**config.mk**
```make
export PLATFORM = asap7
export DESIGN_NAME = rr_arb_mux_flat
export DESIGN_NICKNAME = d
export VERILOG_FILES = /design/src/rtl/rr_arb_mux_if.sv /design/src/rtl/rr_arb_mux.sv /design/src/flat_wrapper.sv
export SDC_FILE = /design/constraint.sdc
export NUM_CORES = 1
export LEC_CHECK = 0
export BUFFER_PORTS_ARGS = -buffer_cell BUFx2_ASAP7_75t_R
export CAP_MARGIN = 0
export CORE_MARGIN = 0.5
export CORE_UTILIZATION = 30
export CORNER = WC
export DETAILED_ROUTE_END_ITERATION = 7
export SYNTH_ARGS = -nofsm -noshare
export SYNTH_HDL_FRONTEND = slang
export SYNTH_SLANG_ARGS = --single-unit
```
**constraint.sdc**
```tcl
# times in ps, capacitances in fF
create_clock -name iCLK -period 660 [get_ports iCLK]
set_input_delay 99 -clock iCLK [delete_from_list [all_inputs] [get_ports iCLK]]
set_output_delay 99 -clock iCLK [all_outputs]
set_load 10 [all_outputs]
```
**src/rtl/rr_arb_mux_if.sv**
```systemverilog
// Channel-side and downstream-side signals of the round-robin / fixed-select arbiter mux.
// Signal names follow the block's documented port list.
interface rr_arb_mux_if #(
    parameter int unsigned WIDTH = 8,
    parameter int unsigned NCH   = 4
);
    localparam int unsigned SW = ($clog2(NCH) > 1) ? $clog2(NCH) : 1;

    logic [NCH*WIDTH-1:0] iDATA;
    logic [NCH-1:0]       iVALID;
    logic [NCH-1:0]       oREADY;
    logic                 iMODE;
    logic [SW-1:0]        iSEL;
    logic [WIDTH-1:0]     oDATA;
    logic                 oVALID;
    logic [SW-1:0]        oCH;
    logic                 iREADY;

    modport slave (
        input  iDATA, iVALID, iMODE, iSEL, iREADY,
        output oREADY, oDATA, oVALID, oCH
    );

    modport master (
        output iDATA, iVALID, iMODE, iSEL, iREADY,
        input  oREADY, oDATA, oVALID, oCH
    );
endinterface

```
**src/rtl/rr_arb_mux.sv**
```systemverilog
// N-channel arbiter mux: fixed-select or round-robin grant into a single registered
// output beat with a one-deep skid-free load rule (load = !oVALID || iREADY).
module rr_arb_mux #(
    parameter int unsigned WIDTH = 8,
    parameter int unsigned NCH   = 4
) (
    input  logic         iCLK,
    input  logic         iRST,
    rr_arb_mux_if.slave  bus
);
    localparam int unsigned SW = ($clog2(NCH) > 1) ? $clog2(NCH) : 1;

    logic             load_c;
    logic             gnt_valid;
    logic [SW-1:0]    gnt_idx;
    logic [WIDTH-1:0] gnt_data;
    logic [SW-1:0]    ptr_next;
    logic [NCH-1:0]   ready_c;

    logic [SW-1:0]    ptr;
    logic [WIDTH-1:0] data_q;
    logic             valid_q;
    logic [SW-1:0]    ch_q;

    assign load_c = !valid_q || bus.iREADY;

    // Grant selection; fixed mode compares against every legal index so an
    // out-of-range iSEL simply matches nothing.
    always_comb begin
        logic [SW-1:0] idx;
        gnt_valid = 1'b0;
        gnt_idx   = '0;
        idx       = '0;
        if (bus.iMODE) begin
            for (int unsigned i = 0; i < NCH; i++) begin
                idx = SW'((32'(ptr) + i) % NCH);
                if (!gnt_valid && bus.iVALID[idx]) begin
                    gnt_valid = 1'b1;
                    gnt_idx   = idx;
                end
            end
        end else begin
            for (int unsigned k = 0; k < NCH; k++) begin
                if (bus.iSEL == SW'(k) && bus.iVALID[k]) begin
                    gnt_valid = 1'b1;
                    gnt_idx   = SW'(k);
                end
            end
        end
    end

    always_comb begin
        gnt_data = '0;
        for (int unsigned k = 0; k < NCH; k++) begin
            if (gnt_idx == SW'(k)) begin
                gnt_data = bus.iDATA[k*WIDTH +: WIDTH];
            end
        end
    end

    always_comb begin
        ready_c = '0;
        for (int unsigned k = 0; k < NCH; k++) begin
            ready_c[k] = !iRST && load_c && gnt_valid && (gnt_idx == SW'(k));
        end
    end

    assign ptr_next = (gnt_idx == SW'(NCH - 1)) ? '0 : gnt_idx + SW'(1);

    // Output beat register; pointer advances only on an actual transfer.
    always_ff @(posedge iCLK or posedge iRST) begin
        if (iRST) begin
            ptr     <= '0;
            data_q  <= '0;
            valid_q <= 1'b0;
            ch_q    <= '0;
        end else if (load_c) begin
            if (gnt_valid) begin
                data_q  <= gnt_data;
                ch_q    <= gnt_idx;
                valid_q <= 1'b1;
                ptr     <= ptr_next;
            end else begin
                valid_q <= 1'b0;
            end
        end
    end

    assign bus.oREADY = ready_c;
    assign bus.oDATA  = data_q;
    assign bus.oVALID = valid_q;
    assign bus.oCH    = ch_q;
endmodule

```
**src/flat_wrapper.sv**
```systemverilog
// flat-port wrapper written by rule: the top's interface ports become plain ports
module rr_arb_mux_flat 
#(
    parameter int unsigned WIDTH = 8,
    parameter int unsigned NCH   = 4
)
  (iCLK, iRST, bus_iDATA, bus_iVALID, bus_iMODE, bus_iSEL, bus_iREADY, bus_oREADY, bus_oDATA, bus_oVALID, bus_oCH);
  rr_arb_mux_if #(.WIDTH(WIDTH), .NCH(NCH)) bus_i ();
  input  logic iCLK;
  input  logic iRST;
  input wire logic [$bits(bus_i.iDATA)-1:0] bus_iDATA;
  input wire logic [$bits(bus_i.iVALID)-1:0] bus_iVALID;
  input wire logic [$bits(bus_i.iMODE)-1:0] bus_iMODE;
  input wire logic [$bits(bus_i.iSEL)-1:0] bus_iSEL;
  input wire logic [$bits(bus_i.iREADY)-1:0] bus_iREADY;
  output wire logic [$bits(bus_i.oREADY)-1:0] bus_oREADY;
  output wire logic [$bits(bus_i.oDATA)-1:0] bus_oDATA;
  output wire logic [$bits(bus_i.oVALID)-1:0] bus_oVALID;
  output wire logic [$bits(bus_i.oCH)-1:0] bus_oCH;
  assign bus_i.iDATA = bus_iDATA;
  assign bus_i.iVALID = bus_iVALID;
  assign bus_i.iMODE = bus_iMODE;
  assign bus_i.iSEL = bus_iSEL;
  assign bus_i.iREADY = bus_iREADY;
  assign bus_oREADY = bus_i.oREADY;
  assign bus_oDATA = bus_i.oDATA;
  assign bus_oVALID = bus_i.oVALID;
  assign bus_oCH = bus_i.oCH;
  rr_arb_mux #(.WIDTH(WIDTH), .NCH(NCH)) u_core (.iCLK(iCLK), .iRST(iRST), .bus(bus_i));
endmodule
```
**asap7_excerpts/config.mk**
```make
# Some lines of asap7/config.mk
# A value set with ?= is a default, which the design's own settings replace.
export DONT_USE_CELLS          = *x1p*_ASAP7* *xp*_ASAP7*
export DONT_USE_CELLS          += SDF* ICG*
export IO_PLACER_H             ?= M4
export IO_PLACER_V             ?= M5
export PLACE_DENSITY ?= 0.60
export MIN_ROUTING_LAYER       ?= M2
export MIN_CLK_ROUTING_LAYER   ?= M4
export MAX_ROUTING_LAYER       ?= M7
```
**asap7_excerpts/tech.lef**
```lef
# Some lines of asap7/lef/asap7_tech_1x_201209.lef
LAYER M1
  TYPE ROUTING ;
  DIRECTION VERTICAL ;
  PITCH 0.036 ;
  WIDTH 0.018 ;
END M1
LAYER M2
  TYPE ROUTING ;
  DIRECTION HORIZONTAL ;
  WIDTH 0.018 ;
  PITCH 0.045 0.036 ;
END M2
LAYER M3
  TYPE ROUTING ;
  DIRECTION VERTICAL ;
  PITCH 0.036 ;
  WIDTH 0.018 ;
END M3
LAYER M4
  TYPE ROUTING ;
  DIRECTION HORIZONTAL ;
  PITCH 0.048 ;
  WIDTH 0.024 ;
END M4
LAYER M5
  TYPE ROUTING ;
  DIRECTION VERTICAL ;
  PITCH 0.048 ;
  WIDTH 0.024 ;
END M5
LAYER M6
  TYPE ROUTING ;
  DIRECTION HORIZONTAL ;
  PITCH 0.064 ;
  WIDTH 0.032 ;
END M6
LAYER M7
  TYPE ROUTING ;
  DIRECTION VERTICAL ;
  PITCH 0.064 ;
  WIDTH 0.032 ;
  TYPE ROUTING ;
  DIRECTION VERTICAL ;
END M7
# Some lines of asap7/lef/asap7sc7p5t_28_R_1x_220121a.lef
SITE asap7sc7p5t
  CLASS CORE ;
  SIZE 0.054 BY 0.270 ;
END asap7sc7p5t
```
**asap7_excerpts/setRC.tcl**
```tcl
# Some lines of asap7/setRC.tcl
# Resistance in kohm and capacitance in fF, per um of wire. Final timing uses extracted values instead.
set_layer_rc -layer M2 -resistance 4.62311E-02 -capacitance 1.84542E-01
set_layer_rc -layer M3 -resistance 3.63251E-02 -capacitance 1.53955E-01
set_layer_rc -layer M4 -resistance 2.03083E-02 -capacitance 1.89434E-01
set_layer_rc -layer M5 -resistance 1.93005E-02 -capacitance 1.71593E-01
set_layer_rc -layer M6 -resistance 1.18619E-02 -capacitance 1.76146E-01
set_layer_rc -layer M7 -resistance 1.25311E-02 -capacitance 1.47030E-01
set_wire_rc -signal -resistance 3.23151E-02 -capacitance 1.73323E-01
set_wire_rc -clock -resistance 5.13971E-02 -capacitance 1.44549E-01
```
**asap7_excerpts/cells.lib**
```liberty
/* Parts of the Liberty data used for synthesis and timing (excerpt, values as in the source). It
   holds, for a selection of cell families, the type with the most total area after synthesis of the
   first run. It also covers part of the worst setup path after layout of the first run. Delay
   tables are given for some arcs of that path. Units and nominal conditions, the same in each file,
   are given once. Everything else is left out. */
/* asap7/lib/NLDM/asap7sc7p5t_AO_RVT_SS_nldm_211120.lib.gz */
library (asap7sc7p5t_AO_RVT_SS_nldm_211120) {
  delay_model : table_lookup;
  capacitive_load_unit (1,ff);
  leakage_power_unit : "1pW";
  time_unit : "1ps";
  voltage_unit : "1V";
  nom_temperature : 100;
  nom_voltage : 0.63;
  operating_conditions (PVT_0P63V_100C) {
    process : 1;
    temperature : 100;
    voltage : 0.63;
  }
  cell (AO21x1_ASAP7_75t_R) {
    area : 0.08748;
    leakage_power () {
      value : 1595.57;
    }
    pin (Y) {
      direction : output;
      function : "(A1 * A2) + (B)";
    }
    pin (A1) {
      direction : input;
      capacitance : 0.514506;
    }
    pin (A2) {
      direction : input;
      capacitance : 0.528252;
    }
    pin (B) {
      direction : input;
      capacitance : 0.529141;
    }
  }
}
/* asap7/lib/NLDM/asap7sc7p5t_INVBUF_RVT_SS_nldm_220122.lib.gz */
library (asap7sc7p5t_INVBUF_RVT_SS_nldm_211120) {
  lu_table_template (delay_template_7x7_x1) {
    variable_1 : input_net_transition;
    variable_2 : total_output_net_capacitance;
  }
  cell (INVx1_ASAP7_75t_R) {
    area : 0.04374;
    pin (Y) {
      direction : output;
      function : "!A";
      timing () {
        related_pin : "A";
        timing_sense : negative_unate;
        timing_type : combinational;
        cell_rise (delay_template_7x7_x1) {
          index_1 ("5, 10, 20, 40, 80, 160, 320");
          index_2 ("0.72, 1.44, 2.88, 5.76, 11.52, 23.04, 46.08");
          values ( \
            "9.93603, 14.6233, 23.8787, 42.3144, 79.1168, 152.711, 299.817", \
            "11.7055, 16.4251, 25.6911, 44.1006, 80.8881, 154.471, 301.598", \
            "15.21, 20.0288, 29.3156, 47.7034, 84.4857, 158.116, 305.027", \
            "20.1677, 26.8262, 36.9058, 55.3468, 92.0173, 165.379, 312.396", \
            "26.7299, 36.0015, 49.924, 70.5385, 107.323, 180.453, 327.172", \
            "35.0102, 47.861, 67.3146, 96.2208, 137.845, 211.234, 357.597", \
            "45.5214, 63.2034, 89.6068, 130.32, 188.379, 272.288, 419.513" \
          );
        }
      }
    }
    pin (A) {
      direction : input;
      capacitance : 0.578766;
    }
  }
}
/* asap7/lib/NLDM/asap7sc7p5t_OA_RVT_SS_nldm_211120.lib.gz */
library (asap7sc7p5t_OA_RVT_SS_nldm_211120) {
  lu_table_template (delay_template_7x7_x1) {
    variable_1 : input_net_transition;
    variable_2 : total_output_net_capacitance;
  }
  cell (OA31x2_ASAP7_75t_R) {
    area : 0.2187;
    pin (Y) {
      direction : output;
      function : "(A1 * B1) + (A2 * B1) + (A3 * B1)";
      timing () {
        related_pin : "A3";
        timing_sense : positive_unate;
        timing_type : combinational;
        cell_rise (delay_template_7x7_x1) {
          index_1 ("5, 10, 20, 40, 80, 160, 320");
          index_2 ("1.44, 2.88, 5.76, 11.52, 23.04, 46.08, 92.16");
          values ( \
            "36.4875, 42.6243, 53.1093, 72.2746, 109.447, 183.344, 330.932", \
            "37.7795, 43.9261, 54.4157, 73.5802, 110.757, 184.658, 332.247", \
            "40.6946, 46.8246, 57.309, 76.4643, 113.659, 187.566, 335.158", \
            "47.346, 53.4093, 63.8644, 83.0351, 120.248, 194.174, 341.778", \
            "58.6115, 64.9018, 75.5056, 94.6762, 131.932, 205.867, 353.47", \
            "74.6963, 81.337, 92.1461, 111.622, 149.265, 223.227, 370.778", \
            "98.6567, 106.013, 117.51, 137.285, 174.748, 249.097, 396.822" \
          );
        }
      }
    }
    pin (A1) {
      direction : input;
      capacitance : 0.82115;
    }
    pin (A2) {
      direction : input;
      capacitance : 0.825409;
    }
    pin (A3) {
      direction : input;
      capacitance : 1.00409;
    }
    pin (B1) {
      direction : input;
      capacitance : 0.466158;
    }
  }
}
/* asap7/lib/NLDM/asap7sc7p5t_SEQ_RVT_SS_nldm_220123.lib */
library (asap7sc7p5t_SEQ_RVT_SS_nldm_220123) {
  cell (DFFASRHQNx1_ASAP7_75t_R) {
    area : 0.37908;
    leakage_power () {
      value : 4004.39;
    }
    pin (QN) {
      direction : output;
      function : "IQN";
    }
    pin (CLK) {
      direction : input;
      capacitance : 0.433982;
    }
    pin (D) {
      direction : input;
      capacitance : 0.527811;
    }
    pin (RESETN) {
      direction : input;
      capacitance : 0.704025;
    }
    pin (SETN) {
      direction : input;
      capacitance : 1.02641;
    }
    ff (IQN,IQNN) {
      clear : "!SETN";
      clocked_on : "CLK";
      next_state : "!D";
      preset : "!RESETN";
    }
  }
}
/* asap7/lib/NLDM/asap7sc7p5t_SIMPLE_RVT_SS_nldm_211120.lib.gz */
library (asap7sc7p5t_SIMPLE_RVT_SS_nldm_211120) {
  cell (AND2x2_ASAP7_75t_R) {
    area : 0.08748;
    leakage_power () {
      value : 2258.46;
    }
    pin (Y) {
      direction : output;
      function : "(A * B)";
    }
    pin (A) {
      direction : input;
      capacitance : 0.447496;
    }
    pin (B) {
      direction : input;
      capacitance : 0.490388;
    }
  }
  cell (NAND2x1_ASAP7_75t_R) {
    area : 0.08748;
    leakage_power () {
      value : 1019.9;
    }
    pin (Y) {
      direction : output;
      function : "(!A) + (!B)";
    }
    pin (A) {
      direction : input;
      capacitance : 0.924899;
    }
    pin (B) {
      direction : input;
      capacitance : 0.924444;
    }
  }
}
```
# ---- The excerpt's cells in the synthesized netlist of the first run
# cell n area_um2
set synth_cells_by_type {}
lappend synth_cells_by_type {DFFASRHQNx1 13 4.928}
lappend synth_cells_by_type {AND2x2 27 2.362}
lappend synth_cells_by_type {AO21x1 13 1.137}
lappend synth_cells_by_type {NAND2x1 13 1.137}
lappend synth_cells_by_type {INVx1 20 0.875}
lappend synth_cells_by_type {OA31x2 1 0.219}
lappend synth_cells_by_type {{types not in the excerpt (27)} 73 8.048}
lappend synth_cells_by_type {{all cells} 160 18.706}

# ---- Cell delays on the worst setup path of the routed design of the first run
# Loads are pin plus wire capacitance. Wire resistance can move a delay away from a plain table lookup.
dict set report layout_path_start {
  path_type {register -> output}
  launch_clock_arrival_ps 59.7
}
# cell pins edges wire_delay_in_ps input_slew_ps load_cap_fF cell_delay_ps t_out_ps
set layout_path_arcs {}
lappend layout_path_arcs {DFFASRHQNx1 CLK->QN rise->fall 0.0 36.1 4.49 126.0 185.7}
lappend layout_path_arcs {INVx1 A->Y fall->rise 0.6 79.4 2.77 48.6 234.9}
lappend layout_path_arcs {AND4x1 A->Y rise->rise 0.2 58.9 1.80 62.2 297.3}
lappend layout_path_arcs {OR3x1 B->Y rise->rise 0.1 39.5 1.83 38.4 335.7}
lappend layout_path_arcs {OA31x2 A3->Y rise->rise 0.2 32.0 14.58 89.1 425.1}
lappend layout_path_arcs {AND3x1 B->Y rise->rise 2.0 117.2 0.52 53.3 480.4}
lappend layout_path_arcs {BUFx2 A->Y rise->rise 0.0 19.7 10.19 58.6 538.9}
dict set report layout_path_end {
  t_arrival_ps 539.9
  required_ps 561.0
  setup_slack_ps 21.1
}

==> results of run 1 <==
[cell type report]
| class | instances | area (um^2) | share of cell area [%] |
|---|---|---|---|
| multi-input cells | 112 | 11.33 | 46.98 |
| flip-flops and latches | 13 | 4.928 | 20.44 |
| repair buffers | 58 | 4.243 | 17.59 |
| well taps | 58 | 1.691 | 7.013 |
| inverters | 23 | 1.064 | 4.414 |
| tie cells | 13 | 0.5686 | 2.358 |
| clock buffers | 4 | 0.2916 | 1.209 |
[layout by cell type (no fill, tap or decap), drive strengths merged]
cell,synthesis,final
AND2,28,28
AND3,5,5
AND4,3,3
AO21,13,13
AO211,1,1
AO221,3,3
AO32,3,3
AOI21,4,4
AOI211,1,1
BUF,11,62
DFFASRHQN,13,13
INV,23,23
NAND2,14,14
NOR2,3,3
NOR3,1,1
OA21,4,4
OA211,9,9
OA31,1,1
OAI21,3,3
OR2,2,2
OR3,12,12
OR5,1,1
TIEHI,1,13
XNOR2,1,1
[worst reg2reg max path: cells and delay by family (launching register included)]
| family | cells | stage delay (ps) |
|---|---|---|
| AOI/OAI and AO/OA | 2 | 117 |
| buffers and inverters | 2 | 103 |
| and+or+nand+nor | 4 | 178 |
| DFF | 1 | 126 |
[worst max-delay path by stage]
stage	from	endpoint	slack, ps	depth (start not counted)
4_1_cts	u_core.ptr[0]	bus_oREADY[3]	20	6
5_1_grt	u_core.ptr[0]	bus_oREADY[2]	0.3	6
2_1_floorplan	u_core.ptr[0]	bus_oREADY[2]	104	6
3_3_place_gp	bus_iMODE	bus_oREADY[3]	80	8
3_5_place_dp	bus_iMODE	bus_oREADY[0]	75	8
6_report	u_core.ptr[0]	bus_oREADY[3]	21	6
[registers in the layout (all words and copies together) (netlist names)]
name,cells
u_core.bus.oCH,2
u_core.bus.oDATA,8
u_core.ptr,2
u_core.bus.oVALID,1
[power by group through the flow]
stage          logic, uW  clock network, uW  registers [uW]
4_1_cts             67.9               10.4            29.1
3_3_place_gp        67.6                  0            29.5
6_report            67.5               10.4            29.0
2_1_floorplan       62.6                  0            28.0
5_1_grt             70.3               11.0            29.4
3_5_place_dp        67.7                  0            29.5
[routing by layer]
layer / GRT usage [%] / vias up / part of all wire, % / wire length (um)
M1: - / 650 / - / -
M2: 14.62 / 783 / 40 / 159
M3: 13.37 / 97 / 48 / 190
M4: 1.273 / 26 / 8.3 / 33
M5: 2.101 / 0 / 3.0 / 12
M6: 0 / 0 / 0 / 0
M7: 0 / - / 0 / 0
[per-stage QoR]
stage,hold slack (ps),power (uW)
finish,76.47,106.9
global route,77.37,110.7
CTS,76.33,107.3
detailed placement,103.4,97.17
global placement,101.9,97.10
floorplan,114.2,90.54
[cell families (layout without fill, tap and decap cells)]
kind of cell | Yosys count | count (layout)
flops | 13 | 13
xor+xnor | 1 | 1
buf+inv | 34 | 85
other cells | 1 | 13
simple gates | 69 | 69
compound gates | 42 | 42
==> impl_metrics.yaml, run 1 <==
power_and_ir_drop:
  share_comb_of_total_power_pct: 63.1
  p_int_uw: 55.54
  p_leak_uw: 0.2385
  ir_drop_uv: 732.8
  netSwitchingPower_uw: 51.11
  seq_power_share_pct: 27.2
  netSwitchingFraction_pct: 47.82
  power_density_nw_per_um2: 4433
  pwr-share-clk_pct: 9.7
grt:
  grt_usage_pct: 6.482
  grt_pass1_wl_um: 656
  grt_pass1_vias: 1610
  grt_overflow: 0
  grt_max_degree: 20
sta:
  period_needed_ps: 638.9
  finalSetupTns_ps: 0
  rsz0062_at_grt: "no"
  setup_violations: 0
  slew-limit-headroom_pct: 63.34
  drv_slew: 0
  hold_viol_final: 0
  max_freq_ghz: 1.565
  timing.final.ws_setup_ps: 21.10
  worst_pin_slew_ps: 117.3
  final.period_utilization_pct: 96.80
  fin_skew_ps: 4.645
placed_design:
  place_area_um2: 23.82
  place_inst: 277
  hpwl_um: 320.5
  place_ws_ps: 75.21
  io_buffers: 56
  place_congestion: 0.5253
clocking:
  cts_made_buffers: 3
  cts_tree: "built"
  hold_buffers: 0
  cts_setup_buffers: 0
  clock_latency_ps: 60
  clock-sinks: 13
  cts-root-buf: "BUFx2"
  cts-resized-gates: 0
  cts_max_level: 1
  clk_pin_slew_ps: 36
  cts_buffer_depth: 2
critical_path:
  regToRegEndpoint: "u_core.bus.oDATA[2]"
  cp_slowest_cell: "DFFASRHQNx1"
  crit_chain: "INVx1 -> AND4x1 -> OR3x1 -> OA31x2 -> AND3x1 -> BUFx2"
  crit_arrival_ps: 540
  path_buf_inv: 2
  end_kind: "primary output"
  cp_slowest_stage_delay_ps: 126
  cp-start-kind: "flop"
  crit_type: "reg -> out"
  r2r-start: "u_core.ptr[0]"
  worstPathMaxFanout: 19
  cp_top_family: "simple AND/OR/NAND/NOR gates"
  worstPathRequired_ps: 561
  r2r_cells: 8
  ff2ff_setup_slack_ps: 133
synth:
  yosysWarnings: 1
  synth_top_area_cell: "DFFASRHQNx1"
  synthArstFlopShare_pct: 100.0
  netlist.area_leader.share_pct: 26.34
  ys_seq_area_share_pct: 26.34
  syn-cell-area_um2: 18.71
  synth_fa_ha_area_share_pct: 0
  synth_cell_type_count: 33
  synthXorXnorAreaFrac_pct: 0.8574
  synth-compound-area-share_pct: 25.80
  synth-seq-cells: 13
  avgSynthCellArea_um2: 0.1169
  ys_top_cells_by_count: "27 x AND2x2, 20 x INVx1, 13 x AO21x1, 13 x DFFASRHQNx1, 13 x NAND2x1"
  synth_comb_area_leader: "simple AND/OR/NAND/NOR gates"
  synth-simple-area-share_pct: 33.90
  synth_cells: 160
  synth_flop_cell: "DFFASRHQNx1"
  synth_most_common_cell: "AND2x2"
  synth_area_leaders: "DFFASRHQNx1 26%, AND2x2 13%, AO21x1 6.1%, NAND2x1 6.1%, OA211x2 5.6%"
routing:
  viasPerCell: 5.537
  wl_per_cell_um: 1.409
  drc: 0
  drt.antenna.violating_nets: 0
  wl_um: 396
  initialDrtViolationCount: 32
  num_vias: 1556
  dr.pass1.iters: 3
final_layout:
  final_util_pct: 39.33
  synthToLayoutAreaGrowth_pct: 28.92
  fin_nets: 266
  stdcell_count: 281
  drive_gt1_share_pct: 51.57
  fillers: 359
  antennaDiodeCount: 0
  design_area_um2: 24.12
worst_hold_path:
  min_to: "u_core.bus.oVALID"
  hp-start: "bus_iREADY"
  holdPathStages: 3
  hold_path_class: "in -> reg"
die:
  die_w_um: 8.896
  ioPinCount: 57
  fp.dieH_um: 8.896
  core_area_um2: 61.31
  num_rows: 29
  initial_utilization_pct: 30.51
  die_area_um2: 79.14
flow_run:
  maxCapViolCount: 0
outcome:
  status: "completed"
Note: power is estimated with default switching activity, not from simulation.
==> inputs of run 2 (changes only) <==
--- a/config.mk
+++ b/config.mk
@@ -11,6 +11,7 @@
 export CORE_UTILIZATION = 30
 export CORNER = WC
 export DETAILED_ROUTE_END_ITERATION = 7
+export REMOVE_ABC_BUFFERS = 1
 export SYNTH_ARGS = -nofsm -noshare
 export SYNTH_HDL_FRONTEND = slang
 export SYNTH_SLANG_ARGS = --single-unit
==> impl_metrics.yaml, run 2 (synthesis results as in run 1) <==
outcome:
  status: "completed"
power_and_ir_drop:
  p_leak_uw: 0.2390
  ir_drop_uv: 700.1
  p_total_uw: 107.2
  power_density_nw_per_um2: 4437
placed_design:
  place_area_um2: 23.88
  place_congestion: 0.5099
  io_buffers: 56
  place_ws_ps: 70.56
  hpwl_um: 332.9
  place_inst: 278
routing:
  num_vias: 1615
  wl_per_cell_um: 1.457
  drt.antenna.violating_nets: 0
  wl_um: 411
  initialDrtViolationCount: 22
  drc: 0
  viasPerCell: 5.727
  dr.pass1.iters: 4
die:
  die_area_um2: 79.14
  num_rows: 29
  die_w_um: 8.896
  fp.dieH_um: 8.896
  initial_utilization_pct: 30.51
  ioPinCount: 57
  core_area_um2: 61.31
final_layout:
  antennaDiodeCount: 0
  largest_reg_flops: 8
  stdcell_count: 282
  synthToLayoutAreaGrowth_pct: 29.23
  fillers: 348
  final_cell_mix: "63 x BUFx2, 27 x AND2x2, 20 x INVx1"
  final_common_cell: "BUFx2"
  fin_nets: 267
  drive_gt1_share_pct: 51.79
  design_area_um2: 24.17
sta:
  final.period_utilization_pct: 94.87
  worst_pin_slew_ps: 134.5
  max_freq_ghz: 1.597
  hold_viol_final: 0
  timing.final.ws_setup_ps: 33.87
  finalSetupTns_ps: 0
  rsz0062_at_grt: "no"
  fin_skew_ps: 4.993
  slew-limit-headroom_pct: 57.95
  setup_violations: 0
  period_needed_ps: 626.1
  drv_slew: 0
clocking:
  cts_buffer_depth: 2
  cts-root-buf: "BUFx2"
  cts_max_level: 1
  cts_setup_buffers: 0
  clock-sinks: 13
  cts_made_buffers: 3
  cts_tree: "built"
  clock_latency_ps: 61
  clk_pin_slew_ps: 37
  cts-resized-gates: 0
  hold_buffers: 0
critical_path:
  worstPathMaxFanout: 11
  r2r_cells: 8
  end_kind: "primary output"
  r2r-start: "u_core.ptr[0]"
  ff2ff_setup_slack_ps: 93
  cp-start-kind: "flop"
  crit_type: "reg -> out"
  regToRegEndpoint: "u_core.bus.oDATA[3]"
  crit_arrival_ps: 527
  worstPathRequired_ps: 561
worst_hold_path:
  hp-start: "bus_iREADY"
  min_to: "u_core.bus.oVALID"
  holdPathStages: 3
  hold_path_class: "in -> reg"
flow_run:
  maxCapViolCount: 0
grt:
  grt_overflow: 0
  grt_max_degree: 14
  grt_pass1_vias: 1502
  grt_usage_pct: 6.725
  grt_pass1_wl_um: 674
## run 2: cell type report
type                            instances  area (um^2)  area share, %
Inverter                               23        1.064          4.403
Multi-Input combinational cell        112        11.33          46.86
Tie cell                               13       0.5686          2.352
Sequential cell                        13        4.928          20.39
Timing Repair Buffer                   59        4.301          17.79
Tap cell                               58        1.691          6.996
Clock buffer                            4       0.2916          1.206
## run 2: metal layers
layer,vias to the layer above,wire length [um],track usage [%]
M1,652,-,-
M2,844,177,16.80
M3,92,181,12.56
M4,27,38,1.591
M5,0,14,1.824
M6,0,0,0
M7,-,0,0
## run 2: worst max-delay path by stage
| stage | slack (ps) | cells past startpoint | to | startpoint |
|---|---|---|---|---|
| finish | 34 | 6 | bus_oREADY[1] | u_core.ptr[0] |
| detailed placement | 71 | 8 | bus_oREADY[1] | bus_iMODE |
| global placement | 78 | 8 | bus_oREADY[1] | bus_iMODE |
| CTS | 36 | 6 | bus_oREADY[1] | u_core.ptr[1] |
| global route | 11 | 6 | bus_oREADY[1] | u_core.ptr[0] |
| floorplan | 115 | 5 | bus_oREADY[0] | u_core.ptr[0] |
## run 2: critical path: stages (launching register included)
cell and delay [ps]:
DFFASRHQNx1 126, INVx1 46, OR3x1 39, AO21x1 42, AO32x1 93, AND3x1 57, BUFx2 59
## run 2: power by group
group	internal, uW	switching [uW]
combinational	25.5	41.9
sequential	25.3	3.69
clock	4.78	5.74
total	55.6	51.4
## run 2: metrics by stage
step / util, % / hold WS, ps
after floorplan: - / 114.2
after global placement: 38.95 / 103.6
after detailed placement: 38.95 / 104.0
after CTS: 39.43 / 73.54
after global routing: 39.43 / 71.86
final: 39.43 / 73.57
==> inputs of run 3 (changes only) <==
--- a/config.mk
+++ b/config.mk
@@ -8,9 +8,10 @@
 export BUFFER_PORTS_ARGS = -buffer_cell BUFx2_ASAP7_75t_R
 export CAP_MARGIN = 0
 export CORE_MARGIN = 0.5
-export CORE_UTILIZATION = 30
+export CORE_UTILIZATION = 50
 export CORNER = WC
 export DETAILED_ROUTE_END_ITERATION = 7
+export PLACE_DENSITY = 0.81
 export REMOVE_ABC_BUFFERS = 1
 export SYNTH_ARGS = -nofsm -noshare
 export SYNTH_HDL_FRONTEND = slang
==> impl_metrics.yaml, run 3 (synthesis results as in run 1) <==
outcome:
  status: "completed"
critical_path:
  cp-start-kind: "flop"
  crit_arrival_ps: 532
  end_kind: "primary output"
  worstPathMaxFanout: 19
  crit_type: "reg -> out"
  worstPathRequired_ps: 561
clocking:
  cts_max_level: 1
  cts_buffer_depth: 2
  clock_latency_ps: 60
  cts_made_buffers: 3
  cts-root-buf: "BUFx2"
  clock-sinks: 13
  cts-resized-gates: 0
  clk_pin_slew_ps: 36
  cts_setup_buffers: 0
  cts_tree: "built"
  hold_buffers: 0
sta:
  hold_viol_final: 0
  fin_skew_ps: 3.509
  slew-limit-headroom_pct: 45.89
  max_freq_ghz: 1.585
  finalSetupTns_ps: 0
  final.period_utilization_pct: 95.62
  setup_violations: 0
  drv_slew: 0
  period_needed_ps: 631.1
  timing.final.ws_setup_ps: 28.92
  worst_pin_slew_ps: 173.1
  rsz0062_at_grt: "no"
routing:
  drc: 0
  dr.pass1.iters: 4
  wl_um: 377
  wl_per_cell_um: 1.417
  initialDrtViolationCount: 36
  num_vias: 1632
  viasPerCell: 6.135
  drt.antenna.violating_nets: 0
power_and_ir_drop:
  p_leak_uw: 0.2371
  seq_power_share_pct: 27.3
  netSwitchingFraction_pct: 47.87
  p_total_uw: 106.7
  pwr-share-clk_pct: 9.8
  share_comb_of_total_power_pct: 62.9
  netSwitchingPower_uw: 51.06
  power_density_nw_per_um2: 4517
  p_int_uw: 55.38
  ir_drop_uv: 1320
grt:
  grt_use_m4_pct: 2.445
  gr-usage-m2_pct: 21.46
  grt_usage_pct: 9.947
  grt_pass1_vias: 1566
  grtUsagem3_pct: 20.23
  grt_overflow: 0
  grt_pass1_wl_um: 638
  busiest_layer: "M2"
  grt_max_degree: 20
final_layout:
  synthToLayoutAreaGrowth_pct: 26.27
  final_common_cell: "BUFx2"
  fin_nets: 265
  antennaDiodeCount: 0
  drive_gt1_share_pct: 51.35
  final_cell_mix: "61 x BUFx2, 27 x AND2x2, 20 x INVx1"
  design_area_um2: 23.62
  largest_reg_flops: 8
die:
  fp.dieH_um: 7.116
  initial_utilization_pct: 52.07
  core_area_um2: 35.93
  ioPinCount: 57
  die_area_um2: 50.64
  die_w_um: 7.116
  num_rows: 22
worst_hold_path:
  hold_path_class: "in -> async"
placed_design:
  place_area_um2: 23.33
  place_ws_ps: 73.99
  hpwl_um: 303.5
  io_buffers: 56
  place_congestion: 0.4738
flow_run:
  maxCapViolCount: 0
==> run 3: cell type report <==
type,count,area [um^2]
fill,228,12.31
multi-input combinational,112,11.33
sequential,13,4.928
timing repair buffer,57,4.155
tap,44,1.283
inverter,23,1.064
tie,13,0.5686
clock buffer,4,0.2916
==> run 3: critical path, stage by stage, from the launching register on <==
cell and delay (ps):
DFFASRHQNx1 124, INVx1 46, AND4x1 61, OR3x1 38, OA31x2 87, AND3x1 53
BUFx2 58
==> run 3: final timing paths <==
check | from | to | slack [ps] | cells past startpoint
max | u_core.ptr[0] | bus_oREADY[2] | 29 | 6
min | iRST | u_core.bus.oDATA[3] | 74 | 2
max reg2reg | u_core.ptr[0] | u_core.bus.oDATA[7] | 102 | 8
min reg2reg | u_core.bus.oCH[1] | u_core.bus.oCH[1] | 104 | 2
max in group asynchronous | iRST | u_core.bus.oCH[0] | 544 | 2
min in group iCLK | bus_iREADY | u_core.bus.oVALID | 75 | 3
==> run 3: per-layer routing <==
layer	up-vias	wire, um	part of all wire, %
M7	-	0	0
M6	0	0	0
M5	0	18	4.8
M4	31	37	9.8
M3	110	174	46
M2	843	146	39
M1	648	-	-
==> run 3: stage by stage <==
step / hold WS [ps] / cells / utilization (%)
floorplan: 114.2 / 161 / -
global placement: 102.7 / 262 / 64.94
detailed placement: 104.5 / 262 / 64.94
CTS: 74.79 / 266 / 65.75
global route: 77.19 / 266 / 65.75
finish: 73.98 / 266 / 65.75
==> run 3: power groups by stage <==
stage	clock, uW	sequential (uW)	combinational [uW]
2_1_floorplan	0	29.0	53.5
3_3_place_gp	0	29.5	66.8
3_5_place_dp	0	29.5	67.1
4_1_cts	10.5	29.2	67.3
5_1_grt	11.0	29.5	69.6
6_report	10.4	29.1	67.2
